$ cat config.mk
export PLATFORM = asap7
export DESIGN_NAME = bch15_decode_sequencer_flat
export DESIGN_NICKNAME = d
export VERILOG_FILES = /design/src/rtl/bch15_pkg.sv /design/src/rtl/bch15_decode_sequencer_if.sv /design/src/rtl/bch15_chien_step.sv /design/src/rtl/bch15_decode_sequencer.sv /design/src/flat_wrapper.sv
export SDC_FILE = /design/constraint.sdc
export NUM_CORES = 1
export LEC_CHECK = 0
export BUFFER_PORTS_ARGS = -buffer_cell BUFx2_ASAP7_75t_R
export CORE_MARGIN = 1
export CORE_UTILIZATION = 35
export CORNER = WC
export CTS_CLUSTER_DIAMETER = 8
export DETAILED_ROUTE_END_ITERATION = 12
export PLACE_DENSITY_LB_ADDON = 0.05
export SYNTH_ARGS = -nofsm -noshare
export SYNTH_HDL_FRONTEND = slang
export SYNTH_SLANG_ARGS = --single-unit
$ cat constraint.sdc
# times in ps, capacitances in fF
create_clock -name clk -period 840 [get_ports clk]
set_input_delay 126 -clock clk [delete_from_list [all_inputs] [get_ports clk]]
set_output_delay 126 -clock clk [all_outputs]
set_load 0.5 [all_outputs]
$ cat src/rtl/bch15_pkg.sv
// Shared GF(16) arithmetic and sequencer state type for the BCH(15,7,t=2) decoder.
package bch15_pkg;

  localparam logic [4:0] GF16_PRIM = 5'b10011;
  localparam logic [8:0] BCH15_GEN = 9'b111010001;

  typedef enum logic [2:0] {IDLE, SYND, LOCATE, CHIEN, DONE} state_t;

  // Polynomial-basis multiply; with a constant operand this collapses to XORs.
  function automatic logic [3:0] gf16_mul(input logic [3:0] a, input logic [3:0] b);
    logic [3:0] p;
    logic [3:0] x;
    p = 4'h0;
    x = a;
    for (int i = 0; i < 4; i++) begin
      if (b[i]) p = p ^ x;
      x = {x[2:0], 1'b0} ^ (x[3] ? GF16_PRIM[3:0] : 4'h0);
    end
    return p;
  endfunction

  function automatic logic [3:0] gf16_inv(input logic [3:0] a);
    logic [3:0] r;
    unique case (a)
      4'h0: r = 4'h0;
      4'h1: r = 4'h1;
      4'h2: r = 4'h9;
      4'h3: r = 4'he;
      4'h4: r = 4'hd;
      4'h5: r = 4'hb;
      4'h6: r = 4'h7;
      4'h7: r = 4'h6;
      4'h8: r = 4'hf;
      4'h9: r = 4'h2;
      4'ha: r = 4'hc;
      4'hb: r = 4'h5;
      4'hc: r = 4'ha;
      4'hd: r = 4'h4;
      4'he: r = 4'h3;
      default: r = 4'h8;
    endcase
    return r;
  endfunction

  function automatic logic [3:0] gf16_cube(input logic [3:0] a);
    return gf16_mul(gf16_mul(a, a), a);
  endfunction

endpackage

$ cat src/rtl/bch15_decode_sequencer_if.sv
// Word-in / result-out handshake bundle of the BCH(15,7) decode sequencer.
interface bch15_decode_sequencer_if;
  logic        in_valid;
  logic        in_ready;
  logic [14:0] in_code;
  logic        out_valid;
  logic        out_ready;
  logic [6:0]  out_msg;
  logic [1:0]  out_err_cnt;
  logic        out_uncorr;
  logic        busy;

  modport master (
    output in_valid, in_code, out_ready,
    input  in_ready, out_valid, out_msg, out_err_cnt, out_uncorr, busy
  );

  modport slave (
    input  in_valid, in_code, out_ready,
    output in_ready, out_valid, out_msg, out_err_cnt, out_uncorr, busy
  );
endinterface

$ cat src/rtl/bch15_chien_step.sv
// One Chien evaluation: root flag for sigma at the current point and the terms for the next one.
module bch15_chien_step
  import bch15_pkg::*;
(
  input  logic [3:0] t1_i,
  input  logic [3:0] t2_i,
  output logic       root_o,
  output logic [3:0] t1_next_o,
  output logic [3:0] t2_next_o
);

  assign root_o    = ((4'h1 ^ t1_i ^ t2_i) == 4'h0);
  // alpha^-1 = alpha^14 = 4'h9, alpha^-2 = alpha^13 = 4'hd
  assign t1_next_o = gf16_mul(t1_i, 4'h9);
  assign t2_next_o = gf16_mul(t2_i, 4'hd);

endmodule

$ cat src/rtl/bch15_decode_sequencer.sv
// Serial BCH(15,7,t=2) decoder: Horner syndromes, closed-form locator, serial Chien search.
module bch15_decode_sequencer
  import bch15_pkg::*;
#(
  parameter bit SKIP_ZERO_SYND = 1'b1
) (
  input  logic                      clk,
  input  logic                      rst_n,
  bch15_decode_sequencer_if.slave   bus
);

  state_t      state_q, state_d;
  logic [14:0] w_q, w_d, w_n;
  logic [6:0]  raw_q, raw_d;
  logic [3:0]  s1_q, s1_d, s3_q, s3_d;
  logic [3:0]  t1_q, t1_d, t2_q, t2_d;
  logic [3:0]  cnt_q, cnt_d;
  logic [1:0]  deg_q, deg_d, rc_q, rc_d, rc_n;
  logic        out_valid_q, out_valid_d, out_uncorr_q, out_uncorr_d;
  logic [6:0]  out_msg_q, out_msg_d;
  logic [1:0]  out_err_q, out_err_d;
  logic [3:0]  c, t1_next, t2_next;
  logic        root;

  bch15_chien_step u_chien_step (
    .t1_i      (t1_q),
    .t2_i      (t2_q),
    .root_o    (root),
    .t1_next_o (t1_next),
    .t2_next_o (t2_next)
  );

  assign c = s3_q ^ gf16_cube(s1_q);

  always_comb begin
    state_d      = state_q;
    w_d          = w_q;
    raw_d        = raw_q;
    s1_d         = s1_q;
    s3_d         = s3_q;
    t1_d         = t1_q;
    t2_d         = t2_q;
    cnt_d        = cnt_q;
    deg_d        = deg_q;
    rc_d         = rc_q;
    out_valid_d  = out_valid_q;
    out_msg_d    = out_msg_q;
    out_err_d    = out_err_q;
    out_uncorr_d = out_uncorr_q;
    w_n          = w_q;
    rc_n         = rc_q;

    unique case (state_q)
      IDLE: begin
        if (bus.in_valid) begin
          w_d     = bus.in_code;
          raw_d   = bus.in_code[14:8];
          s1_d    = 4'h0;
          s3_d    = 4'h0;
          cnt_d   = 4'd14;
          state_d = SYND;
        end
      end
      SYND: begin
        s1_d  = gf16_mul(s1_q, 4'h2) ^ {3'b000, w_q[cnt_q]};
        s3_d  = gf16_mul(s3_q, 4'h8) ^ {3'b000, w_q[cnt_q]};
        cnt_d = cnt_q - 4'd1;
        if (cnt_q == 4'd0) state_d = LOCATE;
      end
      LOCATE: begin
        cnt_d = 4'd0;
        rc_d  = 2'd0;
        t1_d  = s1_q;
        t2_d  = 4'h0;
        if (s1_q == 4'h0) begin
          deg_d = 2'd0;
          t1_d  = 4'h0;
          // S1==0 with S3!=0 cannot be one or two errors
          if (s3_q != 4'h0 || SKIP_ZERO_SYND) begin
            state_d      = DONE;
            out_valid_d  = 1'b1;
            out_msg_d    = w_q[14:8];
            out_err_d    = 2'd0;
            out_uncorr_d = (s3_q != 4'h0);
          end else begin
            state_d = CHIEN;
          end
        end else if (c == 4'h0) begin
          deg_d   = 2'd1;
          state_d = CHIEN;
        end else begin
          deg_d   = 2'd2;
          t2_d    = gf16_mul(c, gf16_inv(s1_q));
          state_d = CHIEN;
        end
      end
      CHIEN: begin
        if (root) begin
          w_n[cnt_q] = ~w_q[cnt_q];
          rc_n       = (rc_q == 2'd3) ? 2'd3 : rc_q + 2'd1;
        end
        w_d   = w_n;
        rc_d  = rc_n;
        t1_d  = t1_next;
        t2_d  = t2_next;
        cnt_d = cnt_q + 4'd1;
        if (cnt_q == 4'd14) begin
          state_d     = DONE;
          out_valid_d = 1'b1;
          if (rc_n != deg_q) begin
            out_msg_d    = raw_q;
            out_err_d    = 2'd0;
            out_uncorr_d = 1'b1;
          end else begin
            out_msg_d    = w_n[14:8];
            out_err_d    = rc_n;
            out_uncorr_d = 1'b0;
          end
        end
      end
      DONE: begin
        if (bus.out_ready) begin
          out_valid_d = 1'b0;
          state_d     = IDLE;
        end
      end
      default: state_d = IDLE;
    endcase
  end

  always_ff @(posedge clk or negedge rst_n) begin
    if (!rst_n) begin
      state_q      <= IDLE;
      w_q          <= '0;
      raw_q        <= '0;
      s1_q         <= '0;
      s3_q         <= '0;
      t1_q         <= '0;
      t2_q         <= '0;
      cnt_q        <= '0;
      deg_q        <= '0;
      rc_q         <= '0;
      out_valid_q  <= 1'b0;
      out_msg_q    <= '0;
      out_err_q    <= '0;
      out_uncorr_q <= 1'b0;
    end else begin
      state_q      <= state_d;
      w_q          <= w_d;
      raw_q        <= raw_d;
      s1_q         <= s1_d;
      s3_q         <= s3_d;
      t1_q         <= t1_d;
      t2_q         <= t2_d;
      cnt_q        <= cnt_d;
      deg_q        <= deg_d;
      rc_q         <= rc_d;
      out_valid_q  <= out_valid_d;
      out_msg_q    <= out_msg_d;
      out_err_q    <= out_err_d;
      out_uncorr_q <= out_uncorr_d;
    end
  end

  assign bus.in_ready    = (state_q == IDLE);
  assign bus.busy        = (state_q != IDLE);
  assign bus.out_valid   = out_valid_q;
  assign bus.out_msg     = out_msg_q;
  assign bus.out_err_cnt = out_err_q;
  assign bus.out_uncorr  = out_uncorr_q;

endmodule

$ cat src/flat_wrapper.sv
// flat-port wrapper written by rule: the top's interface ports become plain ports
module bch15_decode_sequencer_flat import bch15_pkg::*;
#(
  parameter bit SKIP_ZERO_SYND = 1'b1
)
  (clk, rst_n, bus_in_valid, bus_in_code, bus_out_ready, bus_in_ready, bus_out_valid, bus_out_msg, bus_out_err_cnt, bus_out_uncorr, bus_busy);
  bch15_decode_sequencer_if bus_i ();
  input  logic clk;
  input  logic rst_n;
  input wire logic [$bits(bus_i.in_valid)-1:0] bus_in_valid;
  input wire logic [$bits(bus_i.in_code)-1:0] bus_in_code;
  input wire logic [$bits(bus_i.out_ready)-1:0] bus_out_ready;
  output wire logic [$bits(bus_i.in_ready)-1:0] bus_in_ready;
  output wire logic [$bits(bus_i.out_valid)-1:0] bus_out_valid;
  output wire logic [$bits(bus_i.out_msg)-1:0] bus_out_msg;
  output wire logic [$bits(bus_i.out_err_cnt)-1:0] bus_out_err_cnt;
  output wire logic [$bits(bus_i.out_uncorr)-1:0] bus_out_uncorr;
  output wire logic [$bits(bus_i.busy)-1:0] bus_busy;
  assign bus_i.in_valid = bus_in_valid;
  assign bus_i.in_code = bus_in_code;
  assign bus_i.out_ready = bus_out_ready;
  assign bus_in_ready = bus_i.in_ready;
  assign bus_out_valid = bus_i.out_valid;
  assign bus_out_msg = bus_i.out_msg;
  assign bus_out_err_cnt = bus_i.out_err_cnt;
  assign bus_out_uncorr = bus_i.out_uncorr;
  assign bus_busy = bus_i.busy;
  bch15_decode_sequencer #(.SKIP_ZERO_SYND(SKIP_ZERO_SYND)) u_core (.clk(clk), .rst_n(rst_n), .bus(bus_i));
endmodule
=== Word-level counts from Yosys, hierarchy flattened ===
Memory sizes are Yosys's and may differ from the RTL's.
Cells that the tools add are included.

* Add/subtract/negate cells: 3
* Magnitude comparators: 2
* Eq/ne operators: 13
* Mux-type cells: 88
* Bitwise logic cells: 36
* Reduce and logical (&&, ||, !) cells: 21

{| class="wikitable"
|+ Operators by type and width
! cell !! count
|-
| 4-bit 2-to-1 mux || 29
|-
| 4-bit bitwise XOR || 25
|-
| 2-bit 2-to-1 mux || 26
|-
| 4-bit one-hot mux with 2 select lines || 4
|-
| 15-bit 2-to-1 mux || 2
|-
| 15-bit one-hot mux with 2 select lines || 1
|-
| 4-bit by 2-bit bitwise XOR with 4-bit output || 7
|-
| 7-bit 2-to-1 mux || 3
|-
| 4-bit zero test || 4
|-
| 4-bit one-hot mux with 4 select lines || 1
|-
| 15-bit bitwise mux || 1
|-
| 3-bit 2-to-1 mux || 5
|-
| 3-bit one-hot mux with 5 select lines || 1
|-
| 7-bit one-hot mux with 2 select lines || 1
|-
| 1-bit 2-to-1 mux || 8
|-
| 2-bit by 1-bit != test with 1-bit output, second input constant || 4
|-
| 2-bit one-hot mux with 2 select lines || 2
|-
| 2-bit AND reduction || 4
|-
| 4-bit AND reduction || 2
|-
| 4-bit nonzero test || 2
|-
| 4-bit by 1-bit bitwise XOR with 4-bit output || 2
|-
| 3-bit by 2-bit == test with 1-bit output, second input constant || 2
|-
| 3-bit AND reduction || 2
|-
| 2-bit nonzero test || 3
|-
| other kinds (19) || 22
|}

* Register bits after elaboration: 60
* Bits in read-only memories: 64
* Input bits: 19
* Output and inout bits: 13
* Logic and storage cells: 179
* Memories: 1

{| class="wikitable"
|+ Memory list
! memory !! words !! width !! read ports !! clocked after memory_dff !! wr ports !! RTL line !! RTL
|-
| (no name shown) || 16 || 4 || 1 || 0 || 0 || bch15_pkg.sv:24 || <nowiki>unique case (a)</nowiki>
|}

=== Depth between registers and ports, before layout ===
Gate-level depths: netlist of the first run.

* Word-level depth: 40
* Depth in mapped cells: 15
* Mapped depth without buffers: 11

=== By module ===
A second synthesis of the first run with hierarchy kept.

* Cells, all modules: 640
* Area total of the unflattened synthesis: 79.476 µm²

{| class="wikitable"
|+ By module, submodules not included
! module !! instances !! cells each !! area each (µm²) !! sequential area each (µm²)
|-
| bch15_decode_sequencer || 1 || 627 || 77.872 || 22.745
|-
| bch15_chien_step || 1 || 13 || 1.604 || 0.000
|}

=== Worst setup path after synthesis of the first run ===
Ideal clock, no wire load.

* Path type: reg2reg
* Start point: register u_core.state_q[0]
* End point: register u_core.cnt_q[3]
* Setup time: 34.2 ps
* Data arrival time: 628.5 ps
* Data required time: 805.8 ps
* Setup slack: 177.3 ps
* Cell stages (with the launch flop): 15
* Path buffers: 3
* Clock period less this slack: 662.7 ps
* Cell sequence: DFFASRHQNx1 > INVx1 > AND3x1 > INVx1 > BUFx2 > BUFx4f > BUFx6f > FAx1 > INVx1 > FAx1 > INVx1 > AO21x1 > AND4x1 > AO221x1 > INVx1

* Longest elaborated chain between the ends: 3
* Elaborated cells on any way between the ends: 8
* Classes of those cells: eq/ne (4); mux (1); reduce/logical (3)

{| class="wikitable"
|+ Ends and longest elaborated chain
! item !! RTL line !! RTL
|-
| start, declared || bch15_decode_sequencer.sv:12 || <nowiki>state_t state_q, state_d;</nowiki>
|-
| start signal, assigned || bch15_decode_sequencer.sv:148 || <nowiki>state_q <= state_d;</nowiki>
|-
| 3-bit by 1-bit == test with 1-bit output (tied with other cells) || bch15_decode_sequencer.sv:53 || <nowiki>unique case (state_q)</nowiki>
|-
| 4-bit nonzero test (no line) or 2-bit != test (tied branches) || n/a ||
|-
| 2-bit AND reduction (no line) || n/a ||
|-
| end signal, assigned || bch15_decode_sequencer.sv:155 || <nowiki>cnt_q <= cnt_d;</nowiki>
|-
| end, declared || bch15_decode_sequencer.sv:17 || <nowiki>logic [3:0] cnt_q, cnt_d;</nowiki>
|}

Several ways; a longest one is shown, not always the timed one.
A chain may end at the register's enable or synchronous reset.

=== Worst setup path in the final report of the first run ===
* Start point: register u_core.state_q[1]
* End point: register u_core.cnt_q[3]

The elaborated chain is that of the path after synthesis.

==> results of run 1 <==
==> cell usage after synthesis (17+ instances only) <==
cell type,n
NOR2x1,31
OR3x1,32
BUFx3,17
AO221x1,17
AND3x1,35
NAND2x1,40
AO21x1,79
DFFASRHQNx1,60
OA21x2,29
OA211x2,25
BUFx2,26
INVx1,54
AND2x2,33
==> per-layer routing <==
layer | wire, µm | track usage, % | share of wire [%] | vias to the layer above
M2 | 847 | 20.6 | 44 | 3556
M3 | 930 | 15.9 | 48 | 302
M1 | - | - | - | 2253
M4 | 116 | 1.40 | 6.0 | 29
M6 | 0 | 0 | 0 | 0
M7 | 0 | 0 | 0 | -
M5 | 29 | 1.68 | 1.5 | 0
==> cells by family (layout without fill, tap and decap cells) <==
group,after synthesis,count (layout)
AOI/OAI and AO/OA,218,218
and+or+nand+nor,199,199
buffers and inverters,111,115
DFF,60,60
xor gates and xnor gates,31,31
adders and majority gates,2,2
other,1,60
==> worst reg2reg max path, stage delays in order (launching register included) <==
cell and delay [ps]:
DFFASRHQNx1 142, INVx2 51, AND3x1 53, INVx2 58
FAx1 54, INVx1 32, FAx1 43, INVx1 38
AO21x1 39, AND4x1 26, AO221x1 46, INVx1 14
==> layout make-up <==
cell class              instances  area share (%)
well taps                     110            3.81
multi-input cells             450            57.4
tie cells                      60            3.11
clock inverters                 6           0.675
flip-flops and latches         60            27.0
clock buffers                  10            1.33
repair buffers                 41            3.60
inverters                      58            3.10
==> metrics by stage <==
| stage | instances | area (µm²) | hold WS (ps) |
|---|---|---|---|
| floorplan | 681 | 81.2 | 81.1 |
| global placement | 779 | 82.6 | 85.0 |
| detailed placement | 779 | 82.6 | 87.5 |
| CTS | 795 | 84.3 | 51.4 |
| global route | 795 | 84.3 | 51.6 |
| finish | 795 | 84.3 | 53.9 |
==> worst min-delay path by stage <==
| stage | slack [ps] | cells after the start | endpoint | start |
|---|---|---|---|---|
| final | 54 | 1 | u_core.raw_q[0] | rst_n |
| after global routing | 52 | 1 | u_core.raw_q[0] | rst_n |
| after CTS | 51 | 1 | u_core.raw_q[0] | rst_n |
| after detailed placement | 88 | 1 | u_core.bus.out_valid | u_core.bus.out_valid |
| after global placement | 85 | 1 | u_core.bus.out_valid | u_core.bus.out_valid |
| after floorplan | 81 | 1 | u_core.bus.out_valid | u_core.bus.out_valid |
==> flip-flops by register name (all words and copies together) (netlist names) <==
register / count
u_core.bus.out_err_cnt: 2
u_core.bus.out_msg: 7
u_core.bus.out_uncorr: 1
u_core.bus.out_valid: 1
u_core.cnt_q: 4
u_core.deg_q: 2
u_core.raw_q: 7
u_core.rc_q: 2
u_core.s1_q: 4
u_core.s3_q: 4
u_core.state_q: 3
u_core.t1_q: 4
u_core.t2_q: 4
u_core.w_q: 15
==> where the power goes <==
group          internal (W)  switching, W
logic              0.000217      0.000221
clock network     0.0000223     0.0000291
registers          0.000108     0.0000409
==> flow_metrics.env, run 1 <==
export IMPL_outcome="finished clean"
export IMPL_crit_start="u_core.state_q[1]"
export IMPL_grt_setup_unrepaired="false"
export IMPL_fin_ws_ps=216
export IMPL_hold_class="input pin to async pin"
export IMPL_cts_hold_buf=0
export IMPL_cts_path_max_buffers=2
export IMPL_syn_to_final_growth_pct=7.27
export IMPL_drc=0
export IMPL_die_y_um=17.0
export IMPL_path_clk_slew_ps=40
export IMPL_post_route_util_pct=38.1
export IMPL_io_buffers=31
export IMPL_detail_route_antenna_nets=0
export IMPL_synth_area_um2=78.6
export IMPL_dieArea_um2=288
export IMPL_finClkSkew_ps=7.47
export IMPL_crit_top_cell="INVx1"
export IMPL_critPathCapture="u_core.cnt_q[3]"
export IMPL_register_area_um2=22.7
export IMPL_yosysTopAreaCellShare_pct=28.9
export IMPL_netlist_instances=622
export IMPL_synth_area_top_cells="DFFASRHQNx1 (29%), AO21x1 (8.8%), NAND2x1 (4.5%)"
export IMPL_slew_headroom_pct=23.4
export IMPL_cp_max_fo=20
export IMPL_drt_wl_total_um=1920
export IMPL_initial_core_util_pct=35.5
export IMPL_cts_resized=0
export IMPL_synth_xor_area_share_pct=6.42
export IMPL_yosysSeqAreaShare_pct=28.9
export IMPL_max_freq_mhz=1600
export IMPL_drv_cap=0
export IMPL_grt_pass1_wl_um=2960
export IMPL_power_density_mw_per_mm2=7580
export IMPL_setup_viol=0
export IMPL_r2r_start="u_core.state_q[1]"
export IMPL_clk_insertion_delay_late_ps=93
export IMPL_num_io_pins=32
export IMPL_synth_seq_cells=60
export IMPL_critPathTopFamily="buffers and inverters"
export IMPL_synth_comb_area_leader="compound AO/OA/AOI/OAI gates"
export IMPL_min_period_ps=624
export IMPL_drt_pass1_iterations=4
export IMPL_first_global_vias=5455
export IMPL_async_flop_share_pct=100
export IMPL_synthSimpleGateAreaFrac_pct=23.0
export IMPL_core_area_um2=221
export IMPL_report_final_slew_viol_count=0
export IMPL_path_class="flop to flop"
export IMPL_yosys_most_used_dff="DFFASRHQNx1"
export IMPL_diodes=0
export IMPL_r2r_cells=11
export IMPL_synth_compound_area_share_pct=31.6
export IMPL_startpoint_type="flop"
export IMPL_rows=55
export IMPL_gp_congestion=0.554
export IMPL_fillCellCount=1152
export IMPL_grt_use_total_pct=8.13
export IMPL_cp_end_kind="flop"
export IMPL_drive_gt1_share_pct=28.9
export IMPL_worstPathArrival_ps=687
export IMPL_drt_iter0_markers=220
export IMPL_setup_tns_ps=0
export IMPL_yosys_area_top_type="DFFASRHQNx1"
export IMPL_cts_root_buffer="BUFx4"
export IMPL_vias=6140
export IMPL_path_buf_inv=5
export IMPL_synthAdderAreaFrac_pct=0.520
export IMPL_crit_required_ps=903
export IMPL_max_stage_delay_ps=142
export IMPL_cts_setup_buffers=0
export IMPL_fin_nets=701
export IMPL_final_cell_mix="AO21x1 (79), DFFASRHQNx1 (60), TIEHIx1 (60)"
export IMPL_hpwl_um=1320
export IMPL_crit_chain="INVx2 -> AND3x1 -> INVx2 -> FAx1 -> INVx1 -> FAx1 -> INVx1 -> AO21x1 -> AND4x1 -> AO221x1 -> INVx1"
export IMPL_pre_cts_slack_ps=223
export IMPL_r2r_end="u_core.cnt_q[3]"
export IMPL_grt_overflow_total=0
export IMPL_drt_vias_per_instance=7.72
export IMPL_wl_per_cell_um=2.42
export IMPL_cts_tree="built"
export IMPL_grt_max_degree=41
export IMPL_cts_sinks=60
export IMPL_cts_max_level=3
export IMPL_cp_depth=11
export IMPL_syn_avg_cell_area_um2=0.126
export IMPL_die_w_um=17.0
export IMPL_cts_made_buffers=9
export IMPL_yosys_warnings=1
export IMPL_reg2reg_slack_ps=216
export IMPL_cp_slowest_cell="DFFASRHQNx1"
export IMPL_min_period_over_period_pct=74.3
export IMPL_finalPower_w=0.000639
export IMPL_multi_input_area_um2=48.4
export IMPL_mostFrequentLayoutCell="AO21x1"
export IMPL_power_leakage_nw=793
export IMPL_ir_drop_v=0.00200
export IMPL_synth_cell_types=49
export IMPL_final_hold_viol_count=0
export IMPL_tightest_slew_ps=245
No activity file was read; power rests on OpenSTA's default activity.
==> run 2: changes to the inputs <==
==> constraint.sdc (replaced) <==
# times in ps, capacitances in fF
create_clock -name clk -period 540 [get_ports clk]
set_input_delay 81 -clock clk [delete_from_list [all_inputs] [get_ports clk]]
set_output_delay 81 -clock clk [all_outputs]
set_load 0.5 [all_outputs]
==> run 2 against run 1 <==
Worst setup slack lost 200 ps. Via count increased by 2.0%. Die area is the same. Clock power up 70%. Sequential power is 39% higher. Clock skew down 0.56 ps. Sequential cell count is the same. Critical endpoint is now u_core.bus.out_err_cnt[0].
==> flow_metrics.env, run 2 (synthesis results as in run 1) <==
export IMPL_top_register="u_core.w_q"
export IMPL_comb_power_share_pct=71.9
export IMPL_power_density_mw_per_mm2=11800
export IMPL_vias=6260
export IMPL_die_y_um=17.0
export IMPL_num_io_pins=32
export IMPL_io_buffers=31
export IMPL_grt_pass1_wl_um=3040
export IMPL_ir_drop_v=0.00245
export IMPL_diodes=0
export IMPL_cts_max_level=3
export IMPL_wl_per_cell_um=2.36
export IMPL_max_freq_mhz=1900
export IMPL_die_w_um=17.0
export IMPL_setup_viol=0
export IMPL_largest_reg_flops=15
export IMPL_multi_input_area_um2=48.6
export IMPL_dieArea_um2=288
export IMPL_initial_core_util_pct=35.5
export IMPL_cts_made_buffers=9
export IMPL_final_cell_mix="AO21x1 (79), BUFx2 (75), DFFASRHQNx1 (60), TIEHIx1 (60), INVx1 (52)"
export IMPL_path_class="flop to flop"
export IMPL_clkPwrFrac_pct=8.3
export IMPL_first_global_vias=5550
export IMPL_drt_pass1_iterations=4
export IMPL_tightest_slew_ps=174
export IMPL_grt_max_degree=36
export IMPL_switching_power_w=0.000459
export IMPL_power_report_internal_total_w=0.000589
export IMPL_post_route_util_pct=40.1
export IMPL_grt_use_total_pct=8.42
export IMPL_fin_nets=750
export IMPL_drv_cap=0
export IMPL_drc=0
export IMPL_cp_end_kind="flop"
export IMPL_rows=55
export IMPL_hold_class="input pin to async pin"
export IMPL_crit_required_ps=606
export IMPL_startpoint_type="flop"
export IMPL_grt_setup_unrepaired="true"
export IMPL_outcome="finished clean"
export IMPL_drt_vias_per_instance=7.43
export IMPL_drt_iter0_markers=149
export IMPL_register_area_um2=22.7
export IMPL_cts_tree="built"
export IMPL_finClkSkew_ps=6.92
export IMPL_reg2reg_slack_ps=13
export IMPL_switching_share_pct=43.8
export IMPL_hpwl_um=1450
export IMPL_gp_congestion=0.567
export IMPL_drive_gt1_share_pct=33.8
export IMPL_cts_sinks=60
export IMPL_drt_wl_total_um=1990
export IMPL_mostFrequentLayoutCell="AO21x1"
export IMPL_power_leakage_nw=879
export IMPL_core_area_um2=221
export IMPL_cts_root_buffer="BUFx4"
export IMPL_min_period_ps=527
export IMPL_grt_overflow_total=0
export IMPL_clk_insertion_delay_late_ps=93
export IMPL_worstPathArrival_ps=592
export IMPL_min_period_over_period_pct=97.5
export IMPL_syn_to_final_growth_pct=13.1
export IMPL_finalPower_w=0.00105
export IMPL_cts_path_max_buffers=2
export IMPL_seqPwrFrac_pct=19.8
export IMPL_path_clk_slew_ps=32
export IMPL_final_hold_viol_count=0
export IMPL_cp_max_fo=8
export IMPL_slew_headroom_pct=45.7
export IMPL_detail_route_antenna_nets=0
export IMPL_report_final_slew_viol_count=0
export IMPL_fillCellCount=1223
-- run 2: cell count changes in the layout (fill, tap and decap cells not counted), sizes merged --
cell  change
INV       -4
BUF      +52
-- run 2: layout make-up --
class                      count  area share [%]
multi-input combinational    450            54.7
sequential                    60            25.6
timing repair buffer          90            8.09
tap                          110            3.61
inverter                      58            2.97
tie                           60            2.95
clock buffer                  13            1.92
clock inverter                 2           0.181
-- run 2: stage by stage --
stage / TNS (ps) / instances / worst slack, ps / area [µm²] / hold WS, ps
after CTS: 0 / 841 / 10.1 / 88.6 / 11.9
after global placement: 0 / 826 / 21.3 / 86.7 / 85.2
after global routing: -0.500 / 843 / -0.500 / 88.9 / 9.70
final: 0 / 843 / 13.3 / 88.9 / 11.4
after floorplan: -52.4 / 681 / -52.4 / 81.6 / 52.8
after detailed placement: 0 / 826 / 14.9 / 86.7 / 87.0
-- run 2: worst paths after layout --
check                                       endpoint            startpoint  cells past startpoint
max reg2reg                u_core.bus.out_err_cnt[0]        u_core.t2_q[3]                      7
min in group clk                     u_core.raw_q[0]        bus_in_code[8]                      2
max in group asynchronous          u_core.state_q[1]                 rst_n                      2
min                                    u_core.w_q[5]                 rst_n                      1
min reg2reg                     u_core.bus.out_valid  u_core.bus.out_valid                      1
max                        u_core.bus.out_err_cnt[0]        u_core.t2_q[3]                      7
-- run 2: repair_timing --
item / in CTS / in global routing
endpoints found under the setup margin: 0 / 2
setup buffers: 0 / 2
hold buffers: 0 / 0
resized for setup: 0 / 2
-- run 2: critical path, stage by stage, from the launching register on --
cell and delay (ps):
DFFASRHQNx1 106, XOR2x1 45, OR4x1 89, OR4x1 65, OA211x2 66, NOR2x2 35
AND5x1 67, AO21x2 27
-- run 2: metal layers --
layer | up-vias | share of wire (%) | track usage [%] | wire length, µm
M7 | - | 0 | 0 | 0
M6 | 0 | 0 | 0 | 0
M5 | 0 | 1.6 | 1.67 | 32
M4 | 27 | 7.1 | 2.02 | 142
M3 | 304 | 47 | 15.7 | 926
M2 | 3582 | 45 | 21.7 | 887
M1 | 2347 | - | - | -
-- run 2: power by group through the flow --
stage                Clock, W  Combinational [W]  Sequential (W)
floorplan                   0           0.000657        0.000203
global placement            0           0.000745        0.000211
detailed placement          0           0.000747        0.000211
CTS                 0.0000889           0.000750        0.000208
global route        0.0000919           0.000793        0.000211
finish              0.0000873           0.000755        0.000207
==> run 3: changes to the inputs <==
--- a/config.mk
+++ b/config.mk
@@ -7,7 +7,7 @@
 export LEC_CHECK = 0
 export BUFFER_PORTS_ARGS = -buffer_cell BUFx2_ASAP7_75t_R
 export CORE_MARGIN = 1
-export CORE_UTILIZATION = 35
+export CORE_UTILIZATION = 30
 export CORNER = WC
 export CTS_CLUSTER_DIAMETER = 8
 export DETAILED_ROUTE_END_ITERATION = 12
==> constraint.sdc (replaced) <==
# times in ps, capacitances in fF
create_clock -name clk -period 540 [get_ports clk]
set_input_delay 0 -clock clk [delete_from_list [all_inputs] [get_ports clk]]
set_output_delay 0 -clock clk [all_outputs]
set_load 0.5 [all_outputs]
==> run 3 against run 2 <==
Die area grew 15%. Via count grew 2.6%. Global-route usage shrank 0.72 points. Combinational power is essentially flat. Register-to-register slack gained 7 ps. Core utilization shrank 4.3 points. Maximum frequency grew 1.3%. Worst setup slack gained 6.8 ps. Clock power shrank 6.5%. Critical path depth grew 1. First-iteration DRC count shrank 13%.
==> flow_metrics.env, run 3 (synthesis results as in run 1) <==
export IMPL_outcome="finished clean"
export IMPL_wl_per_cell_um=2.30
export IMPL_die_w_um=18.2
export IMPL_path_clk_slew_ps=39
export IMPL_hpwl_um=1490
export IMPL_core_area_um2=257
export IMPL_largest_reg_flops=15
export IMPL_hold_class="input pin to flop"
export IMPL_num_io_pins=32
export IMPL_top_register="u_core.w_q"
export IMPL_final_cell_mix="BUFx2 (116), AO21x1 (79), DFFASRHQNx1 (60), TIEHIx1 (60), INVx1 (52)"
export IMPL_slew_headroom_pct=56.0
export IMPL_initial_core_util_pct=30.5
export IMPL_power_leakage_nw=921
export IMPL_cts_max_level=3
export IMPL_power_density_mw_per_mm2=11400
export IMPL_cts_setup_buffers=0
export IMPL_cts_root_buffer="BUFx4"
export IMPL_drive_gt1_share_pct=37.5
export IMPL_first_global_vias=5921
export IMPL_cts_hold_buf=45
export IMPL_grt_max_degree=46
export IMPL_drt_pass1_iterations=3
export IMPL_mostFrequentLayoutCell="BUFx2"
export IMPL_path_class="flop to flop"
export IMPL_drt_iter0_markers=130
export IMPL_min_from="bus_in_valid"
export IMPL_cts_tree="built"
export IMPL_crit_required_ps=600
export IMPL_ir_drop_v=0.00285
export IMPL_drv_cap=0
export IMPL_drc=0
export IMPL_wl_m2_um=943
export IMPL_grt_overflow_total=0
export IMPL_io_buffers=31
export IMPL_syn_to_final_growth_pct=17.5
export IMPL_min_period_ps=520
export IMPL_tightest_slew_ps=141
export IMPL_fin_nets=792
export IMPL_rows=59
export IMPL_gp_congestion=0.553
export IMPL_setup_viol=0
export IMPL_diodes=0
export IMPL_startpoint_type="flop"
export IMPL_crit_start="u_core.cnt_q[0]"
export IMPL_cts_sinks=60
export IMPL_cp_max_fo=8
export IMPL_drt_wl_total_um=2060
export IMPL_detail_route_antenna_nets=0
export IMPL_die_y_um=18.2
export IMPL_vias=6422
export IMPL_drt_vias_per_instance=7.18
export IMPL_cp_end_kind="flop"
export IMPL_finClkSkew_ps=7.91
export IMPL_grt_pass1_wl_um=3210
export IMPL_cts_made_buffers=9
export IMPL_r2r_start="u_core.cnt_q[0]"
export IMPL_min_period_over_period_pct=96.3
export IMPL_cts_path_max_buffers=2
export IMPL_pre_cts_slack_ps=26.8
export IMPL_setup_tns_ps=0
export IMPL_dr_wl_m4_um=112
export IMPL_final_hold_viol_count=0
export IMPL_worstPathArrival_ps=580
export IMPL_dieArea_um2=331
export IMPL_grt_use_total_pct=7.70
export IMPL_max_freq_mhz=1920
export IMPL_clk_insertion_delay_late_ps=95
export IMPL_report_final_slew_viol_count=0
export IMPL_grt_setup_unrepaired="false"
export IMPL_m3WireLength_um=975
export IMPL_fin_ws_ps=20.1
[run 3: cell count changes in the layout (fill, tap and decap cells not counted), moves of 2 or more]
cell,previous run,this run
INVx5,0,2
BUFx2,75,116
BUFx6f,6,9
BUFx10,3,1
BUFx3,7,5
[run 3: final cells by class]
| type | instances | area, µm² |
|---|---|---|
| well taps | 118 | 3.44 |
| inverters | 58 | 2.64 |
| tie cells | 60 | 2.62 |
| flip-flops and latches | 60 | 22.7 |
| repair buffers | 132 | 10.5 |
| fillers | 1327 | 165 |
| multi-input cells | 450 | 48.5 |
| clock buffers | 10 | 1.12 |
| clock inverters | 6 | 0.758 |
[run 3: final timing paths]
check	slack [ps]	cells after the start	end
max in group asynchronous	467	6	u_core.rc_q[1]
min in group asynchronous	24	6	u_core.bus.out_msg[0]
setup / recovery	20	8	u_core.s3_q[0]
hold / removal	6	4	u_core.w_q[14]
hold reg to reg	84	1	u_core.bus.out_valid
setup reg to reg	20	8	u_core.s3_q[0]
[run 3: metal layers]
| metal | track usage, % | vias to the layer above | share of wire, % |
|---|---|---|---|
| M2 | 19.6 | 3716 | 46 |
| M3 | 15.0 | 247 | 47 |
| M6 | 0 | 0 | 0 |
| M1 | - | 2433 | - |
| M7 | 0 | - | 0 |
| M5 | 1.35 | 0 | 1.3 |
| M4 | 1.66 | 26 | 5.4 |
[run 3: report_power, final]
| group | leakage, nW | internal, W | switching (W) |
|---|---|---|---|
| Sequential | 138 | 0.000168 | 0.0000420 |
| Clock | 28.1 | 0.0000345 | 0.0000471 |
| Combinational | 755 | 0.000379 | 0.000379 |
| Total | 921 | 0.000581 | 0.000468 |
[run 3: metrics by stage]
step | area (µm²) | hold slack, ps | std cells | util (%) | power, W
4_1_cts | 92.3 | 4.33 | 894 | 35.9 | 0.00106
5_1_grt | 92.3 | 3.52 | 894 | 35.9 | 0.00110
3_3_place_gp | 87.1 | 38.9 | 833 | 33.8 | 0.000961
6_report | 92.3 | 6.08 | 894 | 35.9 | 0.00105
3_5_place_dp | 87.1 | 39.2 | 833 | 33.8 | 0.000961
2_1_floorplan | 81.6 | -28.2 | 681 | - | 0.000861
[run 3: worst max-delay path, stage by stage, from the launching register on]
cell	delay, ps
DFFASRHQNx1	110
BUFx2	48
NOR2x1	34
AND2x2	38
OR5x1	34
AND4x1	91
BUFx2	55
XNOR2x2	55
OAI21x1	18
